<file path="config.mk">
export PLATFORM = ihp-sg13g2
export DESIGN_NAME = id_stage_pipe
export DESIGN_NICKNAME = d
export VERILOG_FILES = /design/src/rtl/id_stage_pipe.sv
export SDC_FILE = /design/constraint.sdc
export NUM_CORES = 1
export LEC_CHECK = 0
export ABC_AREA = 1
export BUFFER_PORTS_ARGS = -buffer_cell sg13g2_buf_1
export CELL_PAD_IN_SITES_DETAIL_PLACEMENT = 2
export CELL_PAD_IN_SITES_GLOBAL_PLACEMENT = 2
export CORE_ASPECT_RATIO = 0.7
export CORE_MARGIN = 25
export CORE_UTILIZATION = 30
export CTS_CLUSTER_DIAMETER = 120
export DETAILED_ROUTE_END_ITERATION = 8
export PLACE_DENSITY = 0.82
export SLEW_MARGIN = 20
export SYNTH_ARGS = -nofsm -noshare
export SYNTH_HDL_FRONTEND = slang
export SYNTH_SLANG_ARGS = --single-unit
</file>
<file path="constraint.sdc">
create_clock -name clk -period 4.4 [get_ports clk]
set_clock_uncertainty 0.2 [all_clocks]
set_input_delay 0.66 -clock clk [delete_from_list [all_inputs] [get_ports clk]]
set_output_delay 0.66 -clock clk [all_outputs]
set_load 0.1 [all_outputs]
</file>
<file path="src/rtl/id_stage_pipe.sv">
// Registered instruction-decode stage: instruction FIFO, head decode with operand
// forwarding and load-use hazard detection, valid/ready issue register to EX.
module id_stage_pipe #(
  parameter int unsigned ADDR_WIDTH     = 30,
  parameter int unsigned DATA_WIDTH     = 32,
  parameter int unsigned REG_ADDR_WIDTH = 5,
  parameter int unsigned IBUF_DEPTH     = 2,
  parameter int unsigned FWD_STAGES     = 2,
  parameter int unsigned CNT_WIDTH      = 16,
  parameter int unsigned ALU_OP_BUS     = 4,
  parameter int unsigned MEM_OP_BUS     = 2,
  parameter int unsigned CTRL_OP_BUS    = 2,
  parameter int unsigned ISA_EXP_BUS    = 3
) (
  input  logic                                 clk,
  input  logic                                 rst_n,
  input  logic                                 if_valid_i,
  output logic                                 if_ready_o,
  input  logic [ADDR_WIDTH-1:0]                if_pc_i,
  input  logic [DATA_WIDTH-1:0]                if_insn_i,
  output logic [REG_ADDR_WIDTH-1:0]            gpr_rd_addr_0_o,
  output logic [REG_ADDR_WIDTH-1:0]            gpr_rd_addr_1_o,
  input  logic [DATA_WIDTH-1:0]                gpr_rd_data_0_i,
  input  logic [DATA_WIDTH-1:0]                gpr_rd_data_1_i,
  input  logic [FWD_STAGES-1:0]                fwd_en_i,
  input  logic [FWD_STAGES*REG_ADDR_WIDTH-1:0] fwd_addr_i,
  input  logic [FWD_STAGES*DATA_WIDTH-1:0]     fwd_data_i,
  input  logic                                 exe_mode_i,
  output logic [REG_ADDR_WIDTH-1:0]            creg_rd_addr_o,
  input  logic [DATA_WIDTH-1:0]                creg_rd_data_i,
  input  logic                                 flush_i,
  input  logic                                 ex_ready_i,
  output logic                                 id_valid_o,
  output logic [ADDR_WIDTH-1:0]                id_pc_o,
  output logic [ALU_OP_BUS-1:0]                alu_op_o,
  output logic [DATA_WIDTH-1:0]                alu_in_0_o,
  output logic [DATA_WIDTH-1:0]                alu_in_1_o,
  output logic [MEM_OP_BUS-1:0]                mem_op_o,
  output logic [DATA_WIDTH-1:0]                mem_wr_data_o,
  output logic [CTRL_OP_BUS-1:0]               ctrl_op_o,
  output logic [REG_ADDR_WIDTH-1:0]            dst_addr_o,
  output logic                                 gpr_wre_o,
  output logic [ISA_EXP_BUS-1:0]               exp_code_o,
  output logic [ADDR_WIDTH-1:0]                br_addr_o,
  output logic                                 br_taken_o,
  output logic                                 br_flag_o,
  output logic [CNT_WIDTH-1:0]                 ld_stall_cnt_o
);

  localparam int unsigned PTR_W = (IBUF_DEPTH > 1) ? $clog2(IBUF_DEPTH) : 1;

  typedef enum logic [5:0] {
    OP_ANDR  = 6'h00, OP_ANDI  = 6'h01, OP_ORR   = 6'h02, OP_ORI   = 6'h03,
    OP_XORR  = 6'h04, OP_XORI  = 6'h05, OP_ADDSR = 6'h06, OP_ADDSI = 6'h07,
    OP_ADDUR = 6'h08, OP_ADDUI = 6'h09, OP_SUBSR = 6'h0a, OP_SUBUR = 6'h0b,
    OP_SHRLR = 6'h0c, OP_SHRLI = 6'h0d, OP_SHLLR = 6'h0e, OP_SHLLI = 6'h0f,
    OP_BE    = 6'h10, OP_BNE   = 6'h11, OP_BSGT  = 6'h12, OP_BUGT  = 6'h13,
    OP_JMP   = 6'h14, OP_CALL  = 6'h15, OP_LDW   = 6'h16, OP_STW   = 6'h17,
    OP_TRAP  = 6'h18, OP_RDCR  = 6'h19, OP_WRCR  = 6'h1a, OP_EXRT  = 6'h1b
  } isa_op_e;

  localparam logic [ALU_OP_BUS-1:0]  ALU_NOP  = ALU_OP_BUS'(0), ALU_AND  = ALU_OP_BUS'(1),
                                     ALU_OR   = ALU_OP_BUS'(2), ALU_XOR  = ALU_OP_BUS'(3),
                                     ALU_ADDS = ALU_OP_BUS'(4), ALU_ADDU = ALU_OP_BUS'(5),
                                     ALU_SUBS = ALU_OP_BUS'(6), ALU_SUBU = ALU_OP_BUS'(7),
                                     ALU_SHRL = ALU_OP_BUS'(8), ALU_SHLL = ALU_OP_BUS'(9);
  localparam logic [MEM_OP_BUS-1:0]  MEM_NOP = MEM_OP_BUS'(0), MEM_LDW = MEM_OP_BUS'(1),
                                     MEM_STW = MEM_OP_BUS'(2);
  localparam logic [CTRL_OP_BUS-1:0] CTRL_NOP  = CTRL_OP_BUS'(0), CTRL_RDCR = CTRL_OP_BUS'(1),
                                     CTRL_WRCR = CTRL_OP_BUS'(2), CTRL_EXRT = CTRL_OP_BUS'(3);
  localparam logic [ISA_EXP_BUS-1:0] EXP_NO_EXP  = ISA_EXP_BUS'(0), EXP_UNDEF = ISA_EXP_BUS'(2),
                                     EXP_TRAP    = ISA_EXP_BUS'(5), EXP_PRV_VIO = ISA_EXP_BUS'(6);
  localparam logic                   CPU_KERNEL_MODE = 1'b0;

  logic [ADDR_WIDTH-1:0] fifo_pc   [IBUF_DEPTH];
  logic [DATA_WIDTH-1:0] fifo_insn [IBUF_DEPTH];
  logic [PTR_W-1:0]      rd_ptr, wr_ptr;
  logic [PTR_W:0]        count;
  logic                  full, head_valid, hazard, issue, br_clear, push;

  logic [ADDR_WIDTH-1:0]     head_pc;
  logic [DATA_WIDTH-1:0]     head_insn, ra_data, rb_data, imm_s, imm_u;
  logic [5:0]                opcode;
  logic [REG_ADDR_WIDTH-1:0] ra, rb, rc;
  logic [ALU_OP_BUS-1:0]     d_alu_op;
  logic [DATA_WIDTH-1:0]     d_alu_in_0, d_alu_in_1, d_mem_wr_data;
  logic [MEM_OP_BUS-1:0]     d_mem_op;
  logic [CTRL_OP_BUS-1:0]    d_ctrl_op;
  logic [REG_ADDR_WIDTH-1:0] d_dst;
  logic                      d_wre, d_br_taken, d_br_flag;
  logic [ISA_EXP_BUS-1:0]    d_exp;
  logic [ADDR_WIDTH-1:0]     d_br_addr;

  assign full       = (count == (PTR_W+1)'(IBUF_DEPTH));
  assign head_valid = (count != '0);
  assign if_ready_o = !full;
  assign head_pc    = fifo_pc[rd_ptr];
  assign head_insn  = fifo_insn[rd_ptr];

  assign opcode = head_insn[31:26];
  assign ra     = head_insn[25:21];
  assign rb     = head_insn[20:16];
  assign rc     = head_insn[15:11];
  assign imm_s  = {{(DATA_WIDTH-16){head_insn[15]}}, head_insn[15:0]};
  assign imm_u  = {{(DATA_WIDTH-16){1'b0}}, head_insn[15:0]};

  assign gpr_rd_addr_0_o = ra;
  assign gpr_rd_addr_1_o = rb;
  assign creg_rd_addr_o  = ra;

  // Lowest-index matching stage wins, so the first hit stops further selection.
  always_comb begin
    logic hit_a, hit_b;
    ra_data = gpr_rd_data_0_i;
    rb_data = gpr_rd_data_1_i;
    hit_a   = 1'b0;
    hit_b   = 1'b0;
    for (int unsigned k = 0; k < FWD_STAGES; k++) begin
      if (!hit_a && fwd_en_i[k] && fwd_addr_i[k*REG_ADDR_WIDTH +: REG_ADDR_WIDTH] == ra) begin
        ra_data = fwd_data_i[k*DATA_WIDTH +: DATA_WIDTH];
        hit_a   = 1'b1;
      end
      if (!hit_b && fwd_en_i[k] && fwd_addr_i[k*REG_ADDR_WIDTH +: REG_ADDR_WIDTH] == rb) begin
        rb_data = fwd_data_i[k*DATA_WIDTH +: DATA_WIDTH];
        hit_b   = 1'b1;
      end
    end
  end

  always_comb begin
    d_alu_op      = ALU_NOP;
    d_alu_in_0    = ra_data;
    d_alu_in_1    = rb_data;
    d_mem_op      = MEM_NOP;
    d_mem_wr_data = rb_data;
    d_ctrl_op     = CTRL_NOP;
    d_dst         = rc;
    d_wre         = 1'b0;
    d_exp         = EXP_NO_EXP;
    d_br_addr     = '0;
    d_br_taken    = 1'b0;
    d_br_flag     = 1'b0;
    case (opcode)
      OP_ANDR:  begin d_alu_op = ALU_AND;  d_wre = 1'b1; end
      OP_ANDI:  begin d_alu_op = ALU_AND;  d_alu_in_1 = imm_u; d_dst = rb; d_wre = 1'b1; end
      OP_ORR:   begin d_alu_op = ALU_OR;   d_wre = 1'b1; end
      OP_ORI:   begin d_alu_op = ALU_OR;   d_alu_in_1 = imm_u; d_dst = rb; d_wre = 1'b1; end
      OP_XORR:  begin d_alu_op = ALU_XOR;  d_wre = 1'b1; end
      OP_XORI:  begin d_alu_op = ALU_XOR;  d_alu_in_1 = imm_u; d_dst = rb; d_wre = 1'b1; end
      OP_ADDSR: begin d_alu_op = ALU_ADDS; d_wre = 1'b1; end
      OP_ADDSI: begin d_alu_op = ALU_ADDS; d_alu_in_1 = imm_s; d_dst = rb; d_wre = 1'b1; end
      OP_ADDUR: begin d_alu_op = ALU_ADDU; d_wre = 1'b1; end
      OP_ADDUI: begin d_alu_op = ALU_ADDU; d_alu_in_1 = imm_s; d_dst = rb; d_wre = 1'b1; end
      OP_SUBSR: begin d_alu_op = ALU_SUBS; d_wre = 1'b1; end
      OP_SUBUR: begin d_alu_op = ALU_SUBU; d_wre = 1'b1; end
      OP_SHRLR: begin d_alu_op = ALU_SHRL; d_wre = 1'b1; end
      OP_SHRLI: begin d_alu_op = ALU_SHRL; d_alu_in_1 = imm_u; d_dst = rb; d_wre = 1'b1; end
      OP_SHLLR: begin d_alu_op = ALU_SHLL; d_wre = 1'b1; end
      OP_SHLLI: begin d_alu_op = ALU_SHLL; d_alu_in_1 = imm_u; d_dst = rb; d_wre = 1'b1; end
      OP_BE:    begin d_br_addr = head_pc + imm_s[ADDR_WIDTH-1:0]; d_br_flag = 1'b1;
                      d_br_taken = (ra_data == rb_data); end
      OP_BNE:   begin d_br_addr = head_pc + imm_s[ADDR_WIDTH-1:0]; d_br_flag = 1'b1;
                      d_br_taken = (ra_data != rb_data); end
      OP_BSGT:  begin d_br_addr = head_pc + imm_s[ADDR_WIDTH-1:0]; d_br_flag = 1'b1;
                      d_br_taken = ($signed(ra_data) < $signed(rb_data)); end
      OP_BUGT:  begin d_br_addr = head_pc + imm_s[ADDR_WIDTH-1:0]; d_br_flag = 1'b1;
                      d_br_taken = (ra_data < rb_data); end
      OP_JMP:   begin d_br_addr = ra_data[ADDR_WIDTH+1:2]; d_br_taken = 1'b1; d_br_flag = 1'b1; end
      OP_CALL:  begin
        d_br_addr  = ra_data[ADDR_WIDTH+1:2];
        d_br_taken = 1'b1;
        d_br_flag  = 1'b1;
        d_alu_in_0 = DATA_WIDTH'({head_pc + ADDR_WIDTH'(1), 2'b00});
        d_dst      = REG_ADDR_WIDTH'(31);
        d_wre      = 1'b1;
      end
      OP_LDW:   begin d_alu_op = ALU_ADDU; d_alu_in_1 = imm_s; d_mem_op = MEM_LDW;
                      d_dst = rb; d_wre = 1'b1; end
      OP_STW:   begin d_alu_op = ALU_ADDU; d_alu_in_1 = imm_s; d_mem_op = MEM_STW; end
      OP_TRAP:  d_exp = EXP_TRAP;
      OP_RDCR:  if (exe_mode_i == CPU_KERNEL_MODE) begin
                  d_alu_in_0 = creg_rd_data_i; d_ctrl_op = CTRL_RDCR; d_dst = rb; d_wre = 1'b1;
                end else d_exp = EXP_PRV_VIO;
      OP_WRCR:  if (exe_mode_i == CPU_KERNEL_MODE) d_ctrl_op = CTRL_WRCR;
                else d_exp = EXP_PRV_VIO;
      OP_EXRT:  if (exe_mode_i == CPU_KERNEL_MODE) d_ctrl_op = CTRL_EXRT;
                else d_exp = EXP_PRV_VIO;
      default:  d_exp = EXP_UNDEF;
    endcase
  end

  assign hazard   = id_valid_o && (mem_op_o == MEM_LDW) && (dst_addr_o == ra || dst_addr_o == rb);
  assign issue    = head_valid && !hazard && !flush_i && (!id_valid_o || ex_ready_i);
  assign br_clear = issue && d_br_taken;
  assign push     = if_valid_i && !full && !flush_i && !br_clear;

  always_ff @(posedge clk) begin
    if (push) begin
      fifo_pc[wr_ptr]   <= if_pc_i;
      fifo_insn[wr_ptr] <= if_insn_i;
    end
  end

  always_ff @(posedge clk or negedge rst_n) begin
    if (!rst_n) begin
      rd_ptr <= '0;
      wr_ptr <= '0;
      count  <= '0;
    end else if (flush_i || br_clear) begin
      rd_ptr <= '0;
      wr_ptr <= '0;
      count  <= '0;
    end else begin
      if (push)  wr_ptr <= wr_ptr + PTR_W'(1);
      if (issue) rd_ptr <= rd_ptr + PTR_W'(1);
      case ({push, issue})
        2'b10:   count <= count + (PTR_W+1)'(1);
        2'b01:   count <= count - (PTR_W+1)'(1);
        default: count <= count;
      endcase
    end
  end

  always_ff @(posedge clk or negedge rst_n) begin
    if (!rst_n) begin
      id_valid_o     <= 1'b0;
      id_pc_o        <= '0;
      alu_op_o       <= ALU_NOP;
      alu_in_0_o     <= '0;
      alu_in_1_o     <= '0;
      mem_op_o       <= MEM_NOP;
      mem_wr_data_o  <= '0;
      ctrl_op_o      <= CTRL_NOP;
      dst_addr_o     <= '0;
      gpr_wre_o      <= 1'b0;
      exp_code_o     <= EXP_NO_EXP;
      br_addr_o      <= '0;
      br_taken_o     <= 1'b0;
      br_flag_o      <= 1'b0;
      ld_stall_cnt_o <= '0;
    end else begin
      if (flush_i) begin
        id_valid_o <= 1'b0;
      end else if (issue) begin
        id_valid_o    <= 1'b1;
        id_pc_o       <= head_pc;
        alu_op_o      <= d_alu_op;
        alu_in_0_o    <= d_alu_in_0;
        alu_in_1_o    <= d_alu_in_1;
        mem_op_o      <= d_mem_op;
        mem_wr_data_o <= d_mem_wr_data;
        ctrl_op_o     <= d_ctrl_op;
        dst_addr_o    <= d_dst;
        gpr_wre_o     <= d_wre;
        exp_code_o    <= d_exp;
        br_addr_o     <= d_br_addr;
        br_taken_o    <= d_br_taken;
        br_flag_o     <= d_br_flag;
      end else if (ex_ready_i) begin
        id_valid_o <= 1'b0;
      end
      if (head_valid && hazard && !flush_i && ld_stall_cnt_o != '1)
        ld_stall_cnt_o <= ld_stall_cnt_o + CNT_WIDTH'(1);
    end
  end

endmodule

</file>
==> results of run 1 <==
[final cells by class]
| class | count | area [um^2] | share of cell area (%) |
|---|---|---|---|
| clock buffer | 49 | 2220 | 5.32 |
| inverter | 382 | 2140 | 5.12 |
| multi-input combinational | 1670 | 15300 | 36.5 |
| sequential | 320 | 15700 | 37.5 |
| tie | 124 | 900 | 2.15 |
| timing repair buffer | 729 | 5600 | 13.4 |
[registers in the layout (all words and copies together), names as in the netlist, 5 cells and up]
register	count
dst_addr_o	5
alu_in_1_o	32
fifo_pc	60
alu_in_0_o	32
mem_wr_data_o	32
fifo_insn	64
ld_stall_cnt_o	16
br_addr_o	30
id_pc_o	30
[layer usage]
layer | up-vias | track usage (%) | wire, um
Metal1 | 9828 | - | -
Metal2 | 9185 | 24.5 | 67100
Metal3 | 260 | 15.6 | 52500
Metal4 | 0 | 0.00270 | 2040
Metal5 | - | 0 | 0
[kinds of logic after synthesis]
| kind of cell | Yosys count | share of synthesized area, % |
|---|---|---|
| simple gates | 979 | 22.8 |
| xor+xnor | 50 | 2.05 |
| flops | 320 | 44.3 |
| buf+inv | 562 | 12.7 |
| mux | 8 | 0.410 |
| compound gates | 633 | 17.7 |
| other cells | 1 | 0.0205 |
[power breakdown]
part	total, mW	internal [mW]	switching (mW)
Combinational	7.14	1.58	5.57
Sequential	5.95	5.54	0.408
Clock	2.57	1.62	0.940
[worst register-to-register path, delay by kind of cell, from the launching register on]
kind / cells / stage delay [ps]
buffers and inverters: 15 / 1500
flip-flops: 1 / 200
AO/OA/AOI/OAI: 4 / 390
AND/OR/NAND/NOR: 18 / 1700
[final timing paths]
check | endpoint | slack (ps) | depth (start not counted)
worst min register to register | mem_wr_data_o[2]$_DFFE_PN0P_ | 90 | 2
worst min-delay path | mem_wr_data_o[2]$_DFFE_PN0P_ | 90 | 2
min in group asynchronous | ld_stall_cnt_o[2]$_DFFE_PN0P_ | 560 | 1
worst max-delay path | fifo_insn[0][9]$_DFFE_PP_ | 310 | 37
worst max register to register | fifo_insn[0][9]$_DFFE_PP_ | 310 | 37
max in group asynchronous | alu_op_o[2]$_DFFE_PN0P_ | 2470 | 5
[stage by stage]
stage,setup WS (ps),TNS [ps],utilization (%)
after global placement,29.5,0,33.7
after CTS,50.3,0,35.7
after floorplan,958,0,-
final,307,0,36.0
after global routing,-37.9,-339,36.0
after detailed placement,-174,-8500,33.7
[placed cells by master (no fill, tap or decap), types with 9 or more instances in the layout]
| master | synthesis | routed |
|---|---|---|
| sg13g2_nor2b_1 | 24 | 24 |
| sg13g2_a21o_1 | 25 | 25 |
| sg13g2_nand3b_1 | 35 | 35 |
| sg13g2_nor3_1 | 40 | 38 |
| sg13g2_inv_1 | 374 | 371 |
| sg13g2_nor2_1 | 168 | 164 |
| sg13g2_a221oi_1 | 45 | 45 |
| sg13g2_a21oi_1 | 145 | 145 |
| sg13g2_xor2_1 | 19 | 19 |
| sg13g2_nor2_2 | 14 | 18 |
| sg13g2_buf_2 | 24 | 33 |
| sg13g2_buf_16 | 14 | 49 |
| sg13g2_nand4_1 | 9 | 9 |
| sg13g2_buf_4 | 26 | 21 |
| sg13g2_nand2b_1 | 84 | 84 |
| sg13g2_xnor2_1 | 31 | 31 |
| sg13g2_buf_1 | 98 | 669 |
| sg13g2_o21ai_1 | 310 | 310 |
| sg13g2_nand3_1 | 78 | 78 |
| sg13g2_nand2_2 | 40 | 48 |
| sg13g2_dfrbpq_1 | 320 | 320 |
| sg13g2_tiehi | 1 | 124 |
| sg13g2_and2_1 | 18 | 18 |
| sg13g2_a22oi_1 | 107 | 107 |
| sg13g2_nand2_1 | 456 | 448 |
[what timing repair did]
item	4_1_cts	5_1_grt
pin swaps	4	22
gates resized for setup	4	37
setup buffers	3	26
setup endpoints to repair	105	127
==> metrics.log, run 1 <==
INFO  metric final_cell_area_excluding_filler_cells = 41800 um^2
INFO  metric arrival = just over 4000 ps
INFO  metric finalNetCount = 3516
INFO  metric vias_per_cell = 5.89
INFO  metric chipWidth = 460 um
INFO  metric post-synth-top-count-cell = sg13g2_nand2_1
INFO  metric path_common_cell = sg13g2_nand2_2
INFO  metric die-height = 337 um
INFO  metric finalSetupViolations = 0
INFO  metric rr_startpoint = rd_ptr$_DFFE_PN0P_
INFO  metric grt_usage = approximately a tenth
INFO  metric run_status = finished clean
INFO  metric dp.cells = 3196
INFO  metric number_of_antenna_violations_at_the_first_check_in_global_routing = 0
INFO  metric grt_max_degree = 9
INFO  metric cts-root-to-sink-buffers = 3
INFO  metric yosys-top-cells-area = sg13g2_dfrbpq_1 44%, sg13g2_nand2_1 9.4%, sg13g2_o21ai_1 7.9%, sg13g2_inv_1 5.8%, sg13g2_a21oi_1 3.7%
INFO  metric grt_overflow_total = 0
INFO  metric post_synth_instance_area = 35400 um^2
INFO  metric worst-slew-pin-transition = approximately 760 ps
INFO  metric synthesis.yosys.warnings = 1
INFO  metric drt-pass1-iter-count = 5
INFO  metric power.leakage = 4750 nW
INFO  metric library_cell_used_as_clock_root_buffer = sg13g2_buf_16
INFO  metric post_synth.cell_area_avg = 13.9 um^2
INFO  metric min_from = mem_wr_data_o[2]$_DFFE_PN0P_
INFO  metric worst-setup-path-type = reg -> reg
INFO  metric floorplan.initialDensity = just over 30%
INFO  metric timing.hold.ws = 86.0 ps
INFO  metric drv_cap = 0
INFO  metric synth.top_cell.area_share = 44.3%
INFO  metric cpLargestDelayFamily = simple AND/OR/NAND/NOR gates
INFO  metric drt.antenna.violating_nets = 0
INFO  metric die_area = 155000 um^2
INFO  metric synth.cells.most_frequent = 456 x sg13g2_nand2_1, 374 x sg13g2_inv_1, 320 x sg13g2_dfrbpq_1, 310 x sg13g2_o21ai_1, 168 x sg13g2_nor2_1
INFO  metric numPortBuffers = 447
INFO  metric num_antenna_cells = 0
INFO  metric post-route-drc-count = 0
INFO  metric period_utilisation_layout = 93.0%
INFO  metric critPathCaptureType = flop
INFO  metric clk_pin_slew_worst_paths = ~30 ps
INFO  metric timing.max_slew.rel_slack = 69.9%
INFO  metric layout-drive-gt1-share = approximately 6.0%
INFO  metric min_period = 4090 ps
INFO  metric worstSkewPairLatency = 290 ps
INFO  metric via_count_of_the_first_global_routing_pass = 20.8k
INFO  metric layout.filler_cells = 8267
INFO  metric worst-path-buf-inv = 15
INFO  metric cts-buffers-inserted = a little under 50
INFO  metric grt_first_pass_wirelength = between 150 and 200 mm
INFO  metric per_cell_routed_wire_length = 37.1 um
INFO  metric routed_wirelength = 122 mm
INFO  metric finalPower = between 15 and 20 mW
INFO  metric synth-seq-area-share = between 40% and 50%
INFO  metric biggest_cell_delay_along_the_critical_path = 230 ps
INFO  metric synth_to_layout_area_growth = 18.1%
INFO  metric gp_routability_congestion = 0.556
INFO  metric fp-row-count = 75
INFO  metric timing_hold_violations_final = 0
INFO  metric fanout_violations = 0
INFO  metric route.vias.total = 19.3k
INFO  metric drtIter0Drc = 1005
INFO  metric synth.ff_latch_count = 320
INFO  metric i_o_pin_total = 448
INFO  metric cp_data_required_time = 4330 ps
INFO  metric ys.flop_type = sg13g2_dfrbpq_1
INFO  metric critical_path.slowest_cell = sg13g2_nand4_1
INFO  metric dp.final_hpwl = 103 mm
INFO  metric cts.sinks = 320
INFO  metric power.ir.vdd_worst = between 5000 and 6000 uV
INFO  metric ctsHoldBuffers = 0
INFO  metric synth_cells = ~2.6k
INFO  metric cts_max_level = 3
INFO  metric startpoint = rd_ptr$_DFFE_PN0P_
INFO  metric floorplan.tapcells = 0
INFO  metric power.density = approximately 370 nW/um^2
INFO  metric yosysUniqueCellTypes = 37
INFO  metric placedInstanceArea = 39200 um^2
INFO  metric clock_tree_from_tritoncts = done
INFO  metric critical_path.startpoint_type = flop
INFO  metric yosys.area.top_type = sg13g2_dfrbpq_1
INFO  metric final_max_slew_viol_count = 0
INFO  metric worst-path-max-fanout = 8
INFO  metric hold_class = reg -> reg
INFO  metric fmax = about 240 MHz
INFO  metric final_cells = 3274
INFO  metric core_region_area = about 120000 um^2
Power figures use the tool's default switching activity.
==> inputs of run 2 (changes only) <==
--- a/config.mk
+++ b/config.mk
@@ -7,14 +7,15 @@
 export LEC_CHECK = 0
 export ABC_AREA = 1
 export BUFFER_PORTS_ARGS = -buffer_cell sg13g2_buf_1
-export CELL_PAD_IN_SITES_DETAIL_PLACEMENT = 2
-export CELL_PAD_IN_SITES_GLOBAL_PLACEMENT = 2
+export CAP_MARGIN = 20
+export CELL_PAD_IN_SITES_DETAIL_PLACEMENT = 0
+export CELL_PAD_IN_SITES_GLOBAL_PLACEMENT = 1
 export CORE_ASPECT_RATIO = 0.7
 export CORE_MARGIN = 25
 export CORE_UTILIZATION = 30
 export CTS_CLUSTER_DIAMETER = 120
 export DETAILED_ROUTE_END_ITERATION = 8
-export PLACE_DENSITY = 0.82
+export PLACE_DENSITY = 0.71
 export SLEW_MARGIN = 20
 export SYNTH_ARGS = -nofsm -noshare
 export SYNTH_HDL_FRONTEND = slang
==> constraint.sdc (replaced) <==
create_clock -name clk -period 4.4 [get_ports clk]
set_clock_uncertainty 0.2 [all_clocks]
set_input_delay 1.32 -clock clk [delete_from_list [all_inputs] [get_ports clk]]
set_output_delay 1.32 -clock clk [all_outputs]
set_load 0.1 [all_outputs]
==> metrics.log, run 2 (synthesis gave the netlist of run 1 again) <==
INFO  metric gp_routability_congestion = 0.541 (-2.7%)
INFO  metric grt_use_metal3 = 14.9% (-0.68 points)
INFO  metric routed_wirelength = 113 mm (-7.0%)
INFO  metric final_common_cell = sg13g2_buf_1
INFO  metric grt_use_metal2 = 22.0% (-2.5 points)
INFO  metric hold_class = reg -> reg
INFO  metric chipWidth = 460 um (unchanged)
INFO  metric critPathCaptureType = flop
INFO  metric startpoint = fwd_addr_i[1]
INFO  metric setup.reg_to_reg.worst_slack = 330 ps (+20 ps)
INFO  metric vias_per_cell = 5.60 (-4.9%)
INFO  metric library_cell_used_as_clock_root_buffer = sg13g2_buf_16
INFO  metric fanout_violations = 0 (unchanged)
INFO  metric power.density = 355 nW/um^2 (-5.1%)
INFO  metric worstSkewPairLatency = 280 ps (about the same)
INFO  metric i_o_pin_total = 448 (unchanged)
INFO  metric period_utilisation_layout = 99.8% (+6.8 points)
INFO  metric power.ir.vdd_worst = 9500 uV (+82%)
INFO  metric timing.max_slew.rel_slack = 76.6% (+6.7 points)
INFO  metric grt_first_pass_wirelength = 157 mm (-8.1%)
INFO  metric grt_max_degree = 9 (unchanged)
INFO  metric drt.antenna.violating_nets = 0 (unchanged)
INFO  metric finalSetupViolations = 0 (unchanged)
INFO  metric clk_pin_slew_worst_paths = 20 ps (about the same)
INFO  metric grt_setup_unrepaired = true
INFO  metric final_util = 37.9% (+2.0 points)
INFO  metric grt_usage = 9.08% (-0.72 points)
INFO  metric grt_overflow_total = 0 (unchanged)
INFO  metric per_cell_routed_wire_length = 32.3 um (-13%)
INFO  metric floorplan.tapcells = 0 (unchanged)
INFO  metric dp.cells = 3407 (+6.6%)
INFO  metric grt.metal4_usage = 0.132% (+0.13 points)
INFO  metric num_antenna_cells = 0 (unchanged)
INFO  metric fp-row-count = 75 (unchanged)
INFO  metric grt.busiest_layer = Metal2
INFO  metric timing.hold.ws = 83.1 ps (-2.87 ps)
INFO  metric core_region_area = 116000 um^2 (unchanged)
INFO  metric layout_top_registers = fifo_insn x64, fifo_pc x60
INFO  metric regMostFlops = fifo_insn
INFO  metric worst-path-max-fanout = 7 (-1)
INFO  metric drt-pass1-iter-count = 5 (unchanged)
INFO  metric layout-drive-gt1-share = 7.39% (+1.4 points)
INFO  metric layout.filler_cells = 7678 (-7.1%)
INFO  metric floorplan.initialDensity = 30.4% (unchanged)
INFO  metric clock_tree_from_tritoncts = done
INFO  metric drv_cap = 0 (unchanged)
INFO  metric route.vias.total = 19.6k (+1.8%)
INFO  metric numPortBuffers = 447 (unchanged)
INFO  metric critical_path.slowest_cell = sg13g2_nand4_1
INFO  metric run_status = finished clean
INFO  metric number_of_antenna_violations_at_the_first_check_in_global_routing = 0 (unchanged)
INFO  metric rr_startpoint = rd_ptr$_DFFE_PN0P_
INFO  metric via_count_of_the_first_global_routing_pass = 20.0k (-3.7%)
INFO  metric ctsHoldBuffers = 0 (unchanged)
INFO  metric layout.cells.most_common_list = 851 x sg13g2_buf_1, 441 x sg13g2_nand2_1, 372 x sg13g2_inv_1
INFO  metric final_max_slew_viol_count = 0 (unchanged)
INFO  metric timing_hold_violations_final = 0 (unchanged)
INFO  metric cts-buffers-inserted = 49 (unchanged)
INFO  metric largest_register_ffs = 64 (unchanged)
INFO  metric critical_path.startpoint_type = input pin
INFO  metric timing.reg2reg.worst_path_depth = 37 (unchanged)
INFO  metric final_cells = 3504 (+7.0%)
INFO  metric drtIter0Drc = 924 (-8.1%)
INFO  metric arrival = 4330 ps (+300 ps)
INFO  metric worstReg2RegEnd = fifo_pc[0][6]$_DFFE_PP_
INFO  metric cts-root-to-sink-buffers = 3 (unchanged)
INFO  metric worst-setup-path-type = in -> reg
INFO  metric critical_path_sink = fifo_pc[0][6]$_DFFE_PP_
INFO  metric cp_data_required_time = 4340 ps (about the same)
INFO  metric cts.sinks = 320 (unchanged)
INFO  metric finalNetCount = 3746 (+6.5%)
INFO  metric dp.final_hpwl = 96.4 mm (-6.6%)
INFO  metric die-height = 337 um (unchanged)
INFO  metric path_common_cell = sg13g2_buf_1
INFO  metric min_period = 4390 ps (+299 ps)
INFO  metric power.leakage = 4690 nW (-1.2%)
INFO  metric worst-slew-pin-transition = 588 ps (-168 ps)
INFO  metric synth_to_layout_area_growth = 24.6%
INFO  metric cts_max_level = 3 (unchanged)
INFO  metric post-route-drc-count = 0 (unchanged)
INFO  metric die_area = 155000 um^2 (unchanged)
INFO  metric biggest_cell_delay_along_the_critical_path = 260 ps (+30 ps)
INFO  metric fmax = 228 MHz (-6.8%)
-- run 2: timing repair --
item | 4_1_cts | 5_1_grt
setup buffers | 0 | 51
cloned | 0 | 0
endpoints found under the setup margin | 24 | 128
resized for setup | 1 | 61
pin swaps | 2 | 41
-- run 2: area by class of cell --
cell class                 instances  area [um^2]  share of cell area [%]
clock buffer                      49         2220                    5.04
inverter                         382         2150                    4.88
multi-input combinational       1670        15300                    34.8
sequential                       320        15700                    35.6
tie                              124          900                    2.04
timing repair buffer             959         7810                    17.7
-- run 2: worst min path at each step --
stage                                   startpoint                  endpoint  slack (ps)  cells past startpoint
final                      fifo_pc[1][0]$_DFFE_PP_   fifo_pc[1][0]$_DFFE_PP_          80                      2
after global routing        id_pc_o[6]$_DFFE_PN0P_    id_pc_o[6]$_DFFE_PN0P_          90                      2
after CTS                 fifo_pc[1][11]$_DFFE_PP_  fifo_pc[1][11]$_DFFE_PP_          90                      2
after detailed placement  fifo_pc[0][10]$_DFFE_PP_  fifo_pc[0][10]$_DFFE_PP_          80                      2
after global placement     fifo_pc[0][6]$_DFFE_PP_   fifo_pc[0][6]$_DFFE_PP_          70                      2
after floorplan            fifo_pc[0][2]$_DFFE_PP_   fifo_pc[0][2]$_DFFE_PP_          60                      2
-- run 2: layer usage --
metal	up-vias	routed length (um)
Metal2	9006	60900
Metal5	-	49
Metal1	10284	-
Metal4	4	2640
Metal3	318	49500
-- run 2: power by group --
group	internal [mW]	switching (mW)	total (mW)
registers	5.54	0.396	5.93
clock network	1.62	0.915	2.54
logic	1.71	5.48	7.19
-- run 2: metrics by stage --
stage          cell area [um^2]  power [mW]  setup TNS [ps]  setup slack, ps
2_1_floorplan             36300        11.3               0              351
3_3_place_gp              41200        13.1          -36830             -332
3_5_place_dp              41200        13.1          -37970             -351
4_1_cts                   43400        15.7               0             2.19
5_1_grt                   44100        16.5           -9290             -135
6_report                  44100        15.7               0             8.42
-- run 2: worst max-delay path: cells and delay by family --
family	cells	cell delay [ps]
buf+inv	18	1370
simple gates	14	1280
compound gates	2	190
xor+xnor	2	180
